$ cat config.mk
export PLATFORM = ihp-sg13g2
export DESIGN_NAME = sccb_responder
export DESIGN_NICKNAME = d
export VERILOG_FILES = /design/src/rtl/sccb_responder.sv
export SDC_FILE = /design/constraint.sdc
export NUM_CORES = 1
export LEC_CHECK = 0
export BUFFER_PORTS_ARGS = -buffer_cell sg13g2_buf_2
export CAP_MARGIN = 20
export CORE_UTILIZATION = 30
export DETAILED_ROUTE_END_ITERATION = 10
export PLACE_DENSITY_LB_ADDON = 0.25
export SYNTH_ARGS = -nofsm -noshare
export SYNTH_HDL_FRONTEND = slang
export SYNTH_SLANG_ARGS = --single-unit
$ cat constraint.sdc
create_clock -name CLK -period 1.3 [get_ports CLK]
set_input_delay 0.065 -clock CLK [delete_from_list [all_inputs] [get_ports CLK]]
set_output_delay 0.065 -clock CLK [all_outputs]
set_load 0.01 [all_outputs]
$ cat src/rtl/sccb_responder.sv
// rtl/sccb_responder.sv - SCCB slave (camera side) with register write/read target interface
//
// Purpose: decodes SCCB START/STOP, device ID, sub-address and data from an
//          oversampled SIO_C/SIO_D pair; supports 3-phase write and
//          2-phase write + 2-phase read; drives SIO_D open-drain style.
// Ports:
//   CLK, RST      system clock, synchronous active-high reset
//   i_sio_c       SCCB clock line (resolved bus level)
//   i_sio_d       SCCB data line (resolved bus level)
//   o_sio_d_low   1 = pull SIO_D low, 0 = release
//   o_rd_addr     sub-address latched by the last matched write phase
//   i_rd_data     register value for o_rd_addr, sampled at read-byte load
//   o_wr_valid    one-CLK pulse marking a completed write
//   o_wr_addr     sub-address of the completed write
//   o_wr_data     data byte of the completed write
//   o_busy        high from START until STOP/abort
module sccb_responder #(
   parameter logic [7:0] DeviceAddress = 8'h42,
   parameter int         SyncStages    = 2,
   parameter bit         DriveAck      = 1'b1
) (
   input  logic       CLK,
   input  logic       RST,
   input  logic       i_sio_c,
   input  logic       i_sio_d,
   output logic       o_sio_d_low,
   output logic [7:0] o_rd_addr,
   input  logic [7:0] i_rd_data,
   output logic       o_wr_valid,
   output logic [7:0] o_wr_addr,
   output logic [7:0] o_wr_data,
   output logic       o_busy
);

   typedef enum logic [3:0] {
      IDLE, ID, ID_ACK, SUB, SUB_ACK, DATA, DATA_ACK, RD_BYTE, RD_NA, IGNORE
   } state_t;

   localparam logic ACK_LOW = DriveAck;

   logic [SyncStages-1:0] c_sync;
   logic [SyncStages-1:0] d_sync;
   logic                  c_q;
   logic                  d_q;
   logic                  c_s;
   logic                  d_s;
   logic                  c_rise;
   logic                  c_fall;
   logic                  start_ev;
   logic                  stop_ev;

   state_t     state;
   logic [3:0] bit_cnt;
   logic [7:0] rx_sh;
   logic [7:0] tx_sh;
   logic       id_rd;

   // Synchronizers reset to 1 (idle bus level) so reset release cannot fake an edge.
   always_ff @(posedge CLK) begin
      if (RST) begin
         c_sync <= '1;
         d_sync <= '1;
         c_q    <= 1'b1;
         d_q    <= 1'b1;
      end else begin
         c_sync <= {c_sync[SyncStages-2:0], i_sio_c};
         d_sync <= {d_sync[SyncStages-2:0], i_sio_d};
         c_q    <= c_s;
         d_q    <= d_s;
      end
   end

   assign c_s      = c_sync[SyncStages-1];
   assign d_s      = d_sync[SyncStages-1];
   assign c_rise   =  c_s & ~c_q;
   assign c_fall   = ~c_s &  c_q;
   assign start_ev =  c_s &  d_q & ~d_s;
   assign stop_ev  =  c_s & ~d_q &  d_s;

   always_ff @(posedge CLK) begin
      if (RST) begin
         state       <= IDLE;
         bit_cnt     <= 4'd0;
         rx_sh       <= 8'd0;
         tx_sh       <= 8'd0;
         id_rd       <= 1'b0;
         o_sio_d_low <= 1'b0;
         o_rd_addr   <= 8'd0;
         o_wr_valid  <= 1'b0;
         o_wr_addr   <= 8'd0;
         o_wr_data   <= 8'd0;
         o_busy      <= 1'b0;
      end else begin
         o_wr_valid <= 1'b0;
         // START/STOP take priority; a SIO_C edge coinciding with START is dropped.
         if (start_ev) begin
            state       <= ID;
            bit_cnt     <= 4'd0;
            o_busy      <= 1'b1;
            o_sio_d_low <= 1'b0;
         end else if (stop_ev) begin
            state       <= IDLE;
            o_busy      <= 1'b0;
            o_sio_d_low <= 1'b0;
         end else if (c_rise) begin
            if ((state == ID || state == SUB || state == DATA) && bit_cnt != 4'd8) begin
               rx_sh   <= {rx_sh[6:0], d_s};
               bit_cnt <= bit_cnt + 4'd1;
            end
         end else if (c_fall) begin
            case (state)
               ID: begin
                  if (bit_cnt == 4'd8) begin
                     if (rx_sh[7:1] == DeviceAddress[7:1]) begin
                        state       <= ID_ACK;
                        id_rd       <= rx_sh[0];
                        o_sio_d_low <= ACK_LOW;
                     end else begin
                        state       <= IGNORE;
                        o_sio_d_low <= 1'b0;
                     end
                  end
               end
               ID_ACK: begin
                  if (id_rd) begin
                     // First read bit goes out on the same edge that ends the ack.
                     state       <= RD_BYTE;
                     o_sio_d_low <= ~i_rd_data[7];
                     tx_sh       <= {i_rd_data[6:0], 1'b0};
                     bit_cnt     <= 4'd1;
                  end else begin
                     state       <= SUB;
                     o_sio_d_low <= 1'b0;
                     bit_cnt     <= 4'd0;
                  end
               end
               SUB: begin
                  if (bit_cnt == 4'd8) begin
                     state       <= SUB_ACK;
                     o_rd_addr   <= rx_sh;
                     o_sio_d_low <= ACK_LOW;
                  end
               end
               SUB_ACK: begin
                  state       <= DATA;
                  o_sio_d_low <= 1'b0;
                  bit_cnt     <= 4'd0;
               end
               DATA: begin
                  if (bit_cnt == 4'd8) begin
                     state       <= DATA_ACK;
                     o_wr_valid  <= 1'b1;
                     o_wr_addr   <= o_rd_addr;
                     o_wr_data   <= rx_sh;
                     o_sio_d_low <= ACK_LOW;
                  end
               end
               DATA_ACK: begin
                  state       <= IGNORE;
                  o_sio_d_low <= 1'b0;
               end
               RD_BYTE: begin
                  if (bit_cnt == 4'd8) begin
                     state       <= RD_NA;
                     o_sio_d_low <= 1'b0;
                  end else begin
                     o_sio_d_low <= ~tx_sh[7];
                     tx_sh       <= {tx_sh[6:0], 1'b0};
                     bit_cnt     <= bit_cnt + 4'd1;
                  end
               end
               RD_NA: begin
                  state       <= IGNORE;
                  o_sio_d_low <= 1'b0;
               end
               default: begin
                  o_sio_d_low <= 1'b0;
               end
            endcase
         end
      end
   end

endmodule
$ cat ihp-sg13g2_excerpts/config.mk
# Excerpt of ihp-sg13g2/config.mk
# A value set with ?= is a default, which the design's own settings replace.
export DONT_USE_CELLS += \
sg13g2_lgcp_1 \
sg13g2_sighold \
sg13g2_slgcp_1 \
sg13g2_dfrbp_2
export IO_PLACER_V ?= Metal2
export IO_PLACER_H ?= Metal3
export MIN_ROUTING_LAYER    ?= Metal2
export MAX_ROUTING_LAYER    ?= Metal5
$ cat ihp-sg13g2_excerpts/tech.lef
# Excerpt of ihp-sg13g2/lef/sg13g2_tech.lef
LAYER Metal2
  TYPE ROUTING ;
  DIRECTION VERTICAL ;
  PITCH 0.48 ;
  WIDTH 0.20 ;
END Metal2
LAYER Metal3
  TYPE ROUTING ;
  DIRECTION HORIZONTAL ;
  PITCH 0.42 ;
  WIDTH 0.20 ;
END Metal3
LAYER Metal4
  TYPE ROUTING ;
  DIRECTION VERTICAL ;
  PITCH 0.48 ;
  WIDTH 0.20 ;
END Metal4
LAYER Metal5
  TYPE ROUTING ;
  DIRECTION HORIZONTAL ;
  PITCH 0.42 ;
  WIDTH 0.20 ;
END Metal5
# Excerpt of ihp-sg13g2/lef/sg13g2_stdcell.lef
SITE CoreSite
  CLASS CORE ;
  SIZE 0.48 BY 3.78 ;
END CoreSite
$ cat ihp-sg13g2_excerpts/setRC.tcl
# Excerpt of ihp-sg13g2/setRC.tcl
# Resistance in kohm and capacitance in pF, per um of wire. Final timing uses extracted values instead.
set_layer_rc -layer Metal2 -resistance 2.53519E-03 -capacitance 1.69121E-04
set_layer_rc -layer Metal3 -resistance 1.54329E-03 -capacitance 1.82832E-04
set_layer_rc -layer Metal4 -resistance 6.31424E-04 -capacitance 1.66454E-04
set_layer_rc -layer Metal5 -resistance 6.84051E-04 -capacitance 8.57431E-05
set_wire_rc -signal -resistance 2.07259E-03 -capacitance 1.73072E-04
set_wire_rc -clock -resistance 2.48603E-03 -capacitance 1.44812E-04
$ cat ihp-sg13g2_excerpts/cells.lib
/* Parts of the Liberty data used for synthesis and timing (excerpt, values as in the source). It
   holds, for a selection of cell families, the type with the most total area after synthesis of the
   first run. It also covers part of the worst setup path after layout of the first run. Some of
   that path's arcs have their delay table, with only the index points near the path's slews and
   loads. Everything else is left out. */
/* ihp-sg13g2/lib/sg13g2_stdcell_typ_1p20V_25C.lib */
library (sg13g2_stdcell_typ_1p20V_25C) {
  delay_model : table_lookup;
  capacitive_load_unit (1,pf);
  leakage_power_unit : "1pW";
  time_unit : "1ns";
  voltage_unit : "1V";
  nom_temperature : 25;
  nom_voltage : 1.2;
  operating_conditions (sg13g2_stdcell_typ_1p20V_25C) {
    process : 1;
    temperature : 25;
    voltage : 1.2;
  }
  lu_table_template (TIMING_DELAY_7x7ds1) {
    variable_1 : input_net_transition;
    variable_2 : total_output_net_capacitance;
  }
  cell (sg13g2_a21oi_1) {
    area : 9.072;
    cell_leakage_power : 114.477;
    pin (Y) {
      direction : "output";
      function : "!((A1*A2)+B1)";
      max_capacitance : 0.3;
      timing () {
        related_pin : "A2";
        timing_sense : negative_unate;
        timing_type : combinational;
        cell_fall (TIMING_DELAY_7x7ds1) {
          index_1 ("0.0186, 0.0966");
          index_2 ("0.001, 0.0234, 0.039");
          values ( \
            "0.0437264, 0.138243, 0.202253", \
            "0.0725252, 0.175583, 0.240124" \
          );
        }
      }
    }
    pin (A1) {
      direction : "input";
      capacitance : 0.00301392;
    }
    pin (A2) {
      direction : "input";
      capacitance : 0.00304949;
    }
    pin (B1) {
      direction : "input";
      capacitance : 0.00287829;
    }
  }
  cell (sg13g2_dfrbpq_1) {
    area : 48.9888;
    cell_leakage_power : 510.516;
    pin (Q) {
      direction : "output";
      function : "IQ";
      max_capacitance : 0.3;
      timing () {
        related_pin : "CLK";
        timing_sense : non_unate;
        timing_type : rising_edge;
        cell_rise (TIMING_DELAY_7x7ds1) {
          index_1 ("0.0186, 0.0966");
          index_2 ("0.001, 0.0234");
          values ( \
            "0.156312, 0.221556", \
            "0.193883, 0.259702" \
          );
        }
      }
    }
    pin (CLK) {
      direction : "input";
      capacitance : 0.00276968;
    }
    pin (D) {
      direction : "input";
      capacitance : 0.00141962;
    }
    pin (RESET_B) {
      direction : "input";
      capacitance : 0.00508666;
    }
    ff (IQ,IQN) {
      clear : "RESET_B'";
      clocked_on : "CLK";
      next_state : "D";
    }
  }
  cell (sg13g2_nand2_1) {
    area : 7.2576;
    cell_leakage_power : 81.2456;
    pin (Y) {
      direction : "output";
      function : "!(A*B)";
      max_capacitance : 0.3;
      timing () {
        related_pin : "B";
        timing_sense : negative_unate;
        timing_type : combinational;
        cell_rise (TIMING_DELAY_7x7ds1) {
          index_1 ("0.0186, 0.0966, 0.174");
          index_2 ("0.001, 0.0234");
          values ( \
            "0.0264791, 0.090237", \
            "0.0522366, 0.133473", \
            "0.0659379, 0.1681" \
          );
        }
      }
    }
    pin (A) {
      direction : "input";
      capacitance : 0.00288593;
    }
    pin (B) {
      direction : "input";
      capacitance : 0.00297812;
    }
  }
  cell (sg13g2_nor2b_2) {
    area : 12.7008;
    pin (Y) {
      direction : "output";
      function : "!(A+!B_N)";
      max_capacitance : 0.6;
      timing () {
        related_pin : "B_N";
        timing_sense : positive_unate;
        timing_type : combinational;
        cell_rise (TIMING_DELAY_7x7ds1) {
          index_1 ("0.0186, 0.0966");
          index_2 ("0.001, 0.0468");
          values ( \
            "0.0785573, 0.213982", \
            "0.116584, 0.252127" \
          );
        }
      }
    }
    pin (A) {
      direction : "input";
      capacitance : 0.00567165;
    }
    pin (B_N) {
      direction : "input";
      capacitance : 0.00268047;
    }
  }
}
=== The excerpt's cells in the synthesized netlist of the first run ===
{| class="wikitable"
|+ Cells by type
! cell type !! count !! area (sq um)
|-
| dfrbpq_1 || 57 || 2,792.4
|-
| a21oi_1 || 42 || 381.0
|-
| nand2_1 || 47 || 341.1
|-
| nor2b_2 || 2 || 25.4
|-
| other types (27) || 181 || 1,857.9
|-
| total || 329 || 5,397.8
|}

=== Cell delays on the worst setup path of the routed design of the first run ===
Extracted parasitics: loads include the wires, and delays are computed at the effective capacitance, not at the whole load.

* Path kind: register -> register
* Clock arrival at the launching flip-flop: 0.3245 ns

{| class="wikitable"
|+ Arc by arc
! cell type !! timing arc !! edge in and out !! input wire delay (ns) !! input transition (ns) !! load capacitance (pF) !! cell delay (ns) !! output arrival (ns)
|-
| dfrbpq_1 || CLK -> Q || rise -> rise || 0.0000 || 0.0315 || 0.0139 || 0.2000 || 0.5245
|-
| nor2b_2 || B_N -> Y || rise -> rise || 0.0001 || 0.0649 || 0.0208 || 0.1595 || 0.6842
|-
| nand4_1 || D -> Y || rise -> fall || 0.0002 || 0.1022 || 0.0044 || 0.1380 || 0.8224
|-
| buf_4 || A -> X || fall -> fall || 0.0000 || 0.1001 || 0.0322 || 0.1226 || 0.9451
|-
| nand2b_1 || A_N -> Y || fall -> fall || 0.0007 || 0.0400 || 0.0166 || 0.1383 || 1.0840
|-
| buf_1 || A -> X || fall -> fall || 0.0004 || 0.1112 || 0.0340 || 0.1695 || 1.2539
|-
| nand2_1 || B -> Y || fall -> rise || 0.0003 || 0.1113 || 0.0066 || 0.0762 || 1.3304
|-
| a21oi_1 || A2 -> Y || rise -> fall || 0.0001 || 0.0555 || 0.0026 || 0.0646 || 1.3950
|}

* Data arrival time: 1.3950 ns
* Data required time: 1.5038 ns
* Slack: 0.1087 ns

==> key figures, run 1 <==
Synth
  • Synthesized flop and latch total: 57
  • Mux share of post-synthesis cell area: 0.0558
  • Synth Cell Area: roughly 5400 sq um
  • Gate count of the mapped netlist: 329
  • Sequential area share after synthesis: 0.517
  • Compound-Gate Fraction of Synth Area: 0.142
  • Yosys warnings: 1
  • Synth Flop Type: dfrbpq_1
  • Distinct cells, synth: 31
  • Area share of the largest cell type after synthesis: 0.517
  • Dominant cells by area after synthesis: dfrbpq_1, a21oi_1, nand2_1
  • Largest family of logic cells by synthesized area: simple AND/OR/NAND/NOR gates
  • Average size of a mapped cell: around 16 sq um
  • Biggest area consumer among synthesized cells: dfrbpq_1
  • Post-synthesis simple-gate area fraction: 0.232
  • XOR/XNOR Fraction of Synth Area: 0.00538

Power
  • Power, Total: 3.97 mW
  • Leakage: 697 nW
  • PD cells: 582 nW/um^2
  • VDD IR max: 7.81 mV

Setup path
  • WP data arrival: between 1000 and 1500 ps
  • Critical Path Sink: o_wr_addr[0]
  • Critical Path Start Type: flip-flop
  • Reg2reg start: bit_cnt[3]
  • Crit path required time: 1500 ps
  • Flop2flop setup slack: 110 ps
  • Worst r2r dst: o_wr_addr[0]
  • Crit path from: bit_cnt[3]
  • Crit Path Class: flip-flop to flip-flop
  • Worst setup EP type: flip-flop
  • Worst r2r path cells: 7
  • Crit-path max FO: 8

STA
  • Setup violations, final: 0
  • Max Freq: roughly 840 MHz
  • Max-fanout violation count: 1
  • Final hold vios: 0
  • Post-route clock period utilization: 0.916
  • Final Max Tran Viols: 0
  • Worst Setup Slack, final: 109 ps
  • RSZ-0062 raised after global routing: no
  • Worst Skew: approximately 6.4 ps
  • Slew HR: 0.910
  • Setup TNS: 0 ps
  • Actual slew at the worst max-slew pin: around 230 ps
  • Crit path time final: 1190 ps

Run
  • Max Cap Violations: 0

Floorplan
  • Full die area: 28600 sq um
  • Core area: approximately 18000 sq um
  • Rows: 35
  • Die W: 169 um
  • Initial Utilization: 0.306
  • Ports: 39
  • Chip height: 169 um
  • Tapcell count: 0

GRT
  • Antenna violations before repair: 0
  • First-pass GRT wire length: around 17 mm
  • Vias in the first global route: 2711
  • Global Route Usage Sum: 0.0519
  • Grt total ovfl: 0
  • Largest net degree at the start of global routing: 17

Detailed routing
  • Initial DRT Pass Iterations: 4
  • DR DRC count: 0
  • DR iter-0 viols: 135
  • Via count: 2569
  • WL/cell: 21.7 um
  • Vias per cell: 5.41
  • Antenna Nets Post-Route: 0
  • Final wirelength: ~10 mm

Place
  • PortBufs: 38
  • DP Wirelength: 8.06 mm
  • RePlAce Congestion: 0.468
  • Placed insts: 447
  • Pre-CTS setup slack: between 60 and 70 ps

Clock network
  • Clk slew on worst S/H paths: about 30 ps
  • Clock latency on the worst-skew pair: 330 ps
  • CTS tree: done
  • # Post-CTS Setup Buffers: 0
  • CTS Root Buffer Type: buf_4
  • H-tree depth: 4
  • Clock sinks: 57
  • TritonCTS buffer count: 17
  • Max clock buf depth: 2

Final layout
  • ANT cells: 0
  • Share of post-route cells with drive strength above 1: 0.168
  • Nets: slightly below 500
  • Area Growth Syn to Fin: 26.5%
  • Non-filler cells, final: 475
  • Final core occ: 0.387

Worst hold path
  • Worst hold path type: input pin to flip-flop

Run status
  • Status: finished, violations left
  • Failing checks: max-fanout violations
[through the flow]
| stage | cell area (sq um) | hold WS [ps] |
|---|---|---|
| CTS | 6790 | 29.8 |
| detailed placement | 6300 | 207 |
| floorplan | 5800 | 170 |
| global route | 6830 | 55.3 |
| global placement | 6300 | 204 |
| finish | 6830 | 44.9 |
[placed cells by master, fill, tap and decap left out, types with 9 or more instances in the layout]
cell type and count:
buf_2 43, inv_1 16, dfrbpq_1 56, nand2_1 47, nor3_1 24, buf_8 17
mux2_1 10, a21oi_1 40, nor2_1 16, o21ai_1 22, tiehi 57, buf_1 35
and2_1 14, a21o_1 9
[critical path, cell delays in order (launching register included)]
cell and delay, ps:
dfrbpq_1 200, nor2b_2 160, nand4_1 140, buf_4 120
nand2b_1 140, buf_1 170, nand2_1 80, a21oi_1 60
[cell families (layout without fill, tap and decap cells)]
logic type | after synthesis | in the layout
AO/OA/AOI/OAI | 78 | 78
XOR/XNOR | 2 | 2
buffers and inverters | 28 | 118
flip-flops | 57 | 57
multiplexers | 16 | 16
other | 1 | 57
AND/OR/NAND/NOR | 147 | 147
[area by class of cell]
type	count	area, sq um
Clock buffer	17	392
Clock inverter	7	38.1
Fill cell	1172	10800
Inverter	9	49.0
Multi-Input combinational cell	243	2380
Sequential cell	57	2790
Tie cell	57	414
Timing Repair Buffer	85	762
[flip-flops by register name (all words and copies together), names as in the netlist]
register,cells
o_wr_addr,8
d_q,1
bit_cnt,4
tx_sh,7
id_rd,1
d_sync,2
o_busy,1
c_sync,2
o_sio_d_low,1
c_q,1
o_rd_addr,8
o_wr_data,8
state,4
rx_sh,8
o_wr_valid,1
[synth_stat cells (4+ instances only)]
master	n
a21o_1	9
a21oi_1	42
a221oi_1	4
and2_1	14
buf_1	12
buf_2	5
dfrbpq_1	57
inv_1	9
mux2_1	10
mux2_2	6
nand2_1	47
nand2b_1	8
nand3_1	6
nand4_1	8
nor2_1	17
nor2b_1	7
nor3_1	24
o21ai_1	22
or2_1	8
[timing repair]
item	CTS	global route
gates resized for setup	0	9
hold endpoints to repair	4	0
setup endpoints to repair	0	27
hold buffers	4	0
[metal layers]
layer / routed length [um] / GRT usage / vias up
Metal1: - / - / 1406
Metal2: 5810 / 0.136 / 1118
Metal3: 4280 / 0.0783 / 43
Metal4: 217 / 0 / 2
Metal5: 13 / 0 / -
[report_power, final]
part | switching [mW] | internal, mW
sequential | 0.00601 | 2.37
combinational | 0.0723 | 0.0462
clock | 0.540 | 0.940
total | 0.618 | 3.35
[how the worst min path moves through the flow]
stage                       from  cells past startpoint     endpoint  slack, ps
floorplan                i_sio_c                      1    c_sync[0]        170
global placement             RST                      2       o_busy        200
detailed placement           RST                      2       o_busy        210
CTS                 i_rd_data[7]                      4  o_sio_d_low         30
global route        i_rd_data[4]                      4     tx_sh[5]         60
finish              i_rd_data[7]                      4  o_sio_d_low         40
(Power assumes the default switching activity.)
==> run 2, diff against run 1 <==
--- a/config.mk
+++ b/config.mk
@@ -5,10 +5,10 @@
 export SDC_FILE = /design/constraint.sdc
 export NUM_CORES = 1
 export LEC_CHECK = 0
-export BUFFER_PORTS_ARGS = -buffer_cell sg13g2_buf_2
 export CAP_MARGIN = 20
 export CORE_UTILIZATION = 30
 export DETAILED_ROUTE_END_ITERATION = 10
+export DONT_BUFFER_PORTS = 1
 export PLACE_DENSITY_LB_ADDON = 0.25
 export SYNTH_ARGS = -nofsm -noshare
 export SYNTH_HDL_FRONTEND = slang
==> run 2 against run 1 <==
  * Highest routed layer is now Metal4
  * Worst setup slack got worse by 31 ps
  * Routed wire length grew 3.0%
  * Clock-buffer cell count did not move
  * Combinational power grew 3%
  * Largest power group unchanged
  * Final cell count shrank 6.5%
  * Final area is 2.9% lower
  * The flow still finishes with violations (max-fanout violations)
==> key figures, run 2 (synthesis gave the netlist of run 1 again) <==
Run status
  • Status: finished, violations left
  • Failing checks: max-fanout violations

Detailed routing
  • Metal3 Routed Length: 4.54 mm
  • DR DRC count: 0
  • WL Metal4: about 90 um
  • DRT Metal2 WL: 6.01 mm
  • Via count: 2438
  • WL/cell: 24.0 um
  • Vias per cell: 5.49
  • Antenna Nets Post-Route: 0
  • Initial DRT Pass Iterations: 4
  • Highest routed metal layer: Metal4
  • DR iter-0 viols: roughly 120
  • Final wirelength: approximately 11 mm

Setup path
  • Crit-path max FO: 5
  • Worst r2r dst: bit_cnt[2]
  • WP data arrival: between 1000 and 1500 ps
  • Critical Path Start Type: flip-flop
  • Crit path required time: 1480 ps
  • Crit Path Class: flip-flop to flip-flop
  • Reg2reg start: state[2]
  • Worst r2r path cells: 6
  • Worst setup EP type: flip-flop
  • Flop2flop setup slack: 80 ps

Run
  • Max Cap Violations: 0

Clock network
  • TritonCTS buffer count: 17
  • Clock latency on the worst-skew pair: 320 ps
  • Clk slew on worst S/H paths: 30 ps
  • CTS Root Buffer Type: buf_4
  • Max clock buf depth: 2
  • CTS tree: done
  • H-tree depth: 4
  • Clock sinks: between 50 and 60

Floorplan
  • Tapcell count: 0
  • Core area: 17700 sq um
  • Full die area: 28600 sq um
  • Ports: 39
  • Initial Utilization: 0.306
  • Chip height: 169 um
  • Rows: 35
  • Die W: 169 um

Power
  • VDD IR max: around 6.0 mV
  • Leakage: 715 nW
  • PD cells: 598 nW/um^2

STA
  • Post-route clock period utilization: 0.940
  • Setup TNS: 0 ps
  • Actual slew at the worst max-slew pin: 294 ps
  • Crit path time final: 1220 ps
  • Setup violations, final: 0
  • Final Max Tran Viols: 0
  • Max-fanout violation count: 1
  • Slew HR: 0.883
  • RSZ-0062 raised after global routing: no
  • Final hold vios: 0
  • Max Freq: 818 MHz
  • Worst Skew: slightly below 4 ps

GRT
  • Largest net degree at the start of global routing: 35
  • First-pass GRT wire length: between 15 and 20 mm
  • Antenna violations before repair: 0
  • Grt total ovfl: 0
  • Global Route Usage Sum: 0.0515
  • Vias in the first global route: 2484

Worst hold path
  • Worst hold path type: input pin to flip-flop
  • Hold wc startpoint: i_rd_data[2]
  • Hold Path End: tx_sh[3]
  • Hold depth: 3

Final layout
  • Fill count: 1139
  • Area Growth Syn to Fin: 22.8%
  • Final core occ: 0.375
  • Share of post-route cells with drive strength above 1: 0.0856
  • ANT cells: 0
  • Nets: ~450
  • Commonest non-fill, non-tap cells in the layout: dfrbpq_1, tiehi, nand2_1

Place
  • RePlAce Congestion: 0.472
  • PortBufs: 0
  • DP Wirelength: 7.74 mm
[run 2: cell count changes in the layout (fill, tap and decap cells not counted)]
cell,delta
buf_8,+1
buf_4,-1
nand2b_2,-2
dlygate4sd3_1,+12
dfrbpq_2,-1
dfrbpq_1,+1
buf_1,-6
a21oi_2,-2
a21oi_1,+2
buf_2,-37
nand2b_1,+2
[run 2: final cells by class]
class | instances | area (sq um) | area share
Clock buffer | 17 | 392 | 0.0591
Clock inverter | 7 | 38.1 | 0.00575
Inverter | 9 | 49.0 | 0.00739
Multi-Input combinational cell | 243 | 2360 | 0.355
Sequential cell | 57 | 2790 | 0.421
Tie cell | 57 | 414 | 0.0624
Timing Repair Buffer | 54 | 588 | 0.0887
[run 2: where the power goes]
group | switching (mW) | internal, mW
logic | 0.0695 | 0.0528
clock network | 0.529 | 0.940
registers | 0.00718 | 2.37
total | 0.606 | 3.36
[run 2: worst max path at each step]
stage,start,endpoint,slack [ps],depth (start not counted)
after floorplan,state[0],tx_sh[1],140,6
after global placement,c_sync[1],rx_sh[7],90,6
after detailed placement,bit_cnt[3],tx_sh[2],50,5
after CTS,bit_cnt[3],tx_sh[2],30,5
after global routing,state[2],bit_cnt[2],0.9,6
final,state[2],bit_cnt[2],80,6
[run 2: worst max-delay path: stages, from the launching register on]
cell      delay (ps)
dfrbpq_1         230
buf_1            150
xnor2_1           90
mux2_1           140
a21oi_1          210
nor3_1            90
nor4_1           160
[run 2: layer usage]
metal   vias up  GRT usage
Metal5        -          0
Metal3       22     0.0795
Metal4        0          0
Metal2     1070      0.132
Metal1     1346          -
[run 2: per-stage QoR]
stage	worst slack, ps	std cells	instance area [sq um]	power [mW]	hold WS [ps]
after floorplan	136	385	5800	2.47	170
after global placement	92.8	397	5860	2.48	147
after detailed placement	47.8	397	5860	2.48	151
after CTS	25.5	437	6550	4.01	2.41
after global routing	0.948	444	6630	4.12	1.94
final	77.6	444	6630	3.97	8.01
[run 2: repair_timing]
| action | CTS | global route |
|---|---|---|
| resized for setup | 0 | 3 |
| endpoints found under the hold margin | 46 | 0 |
| setup buffers | 0 | 2 |
| setup endpoints to repair | 0 | 24 |
| hold buffers | 16 | 0 |
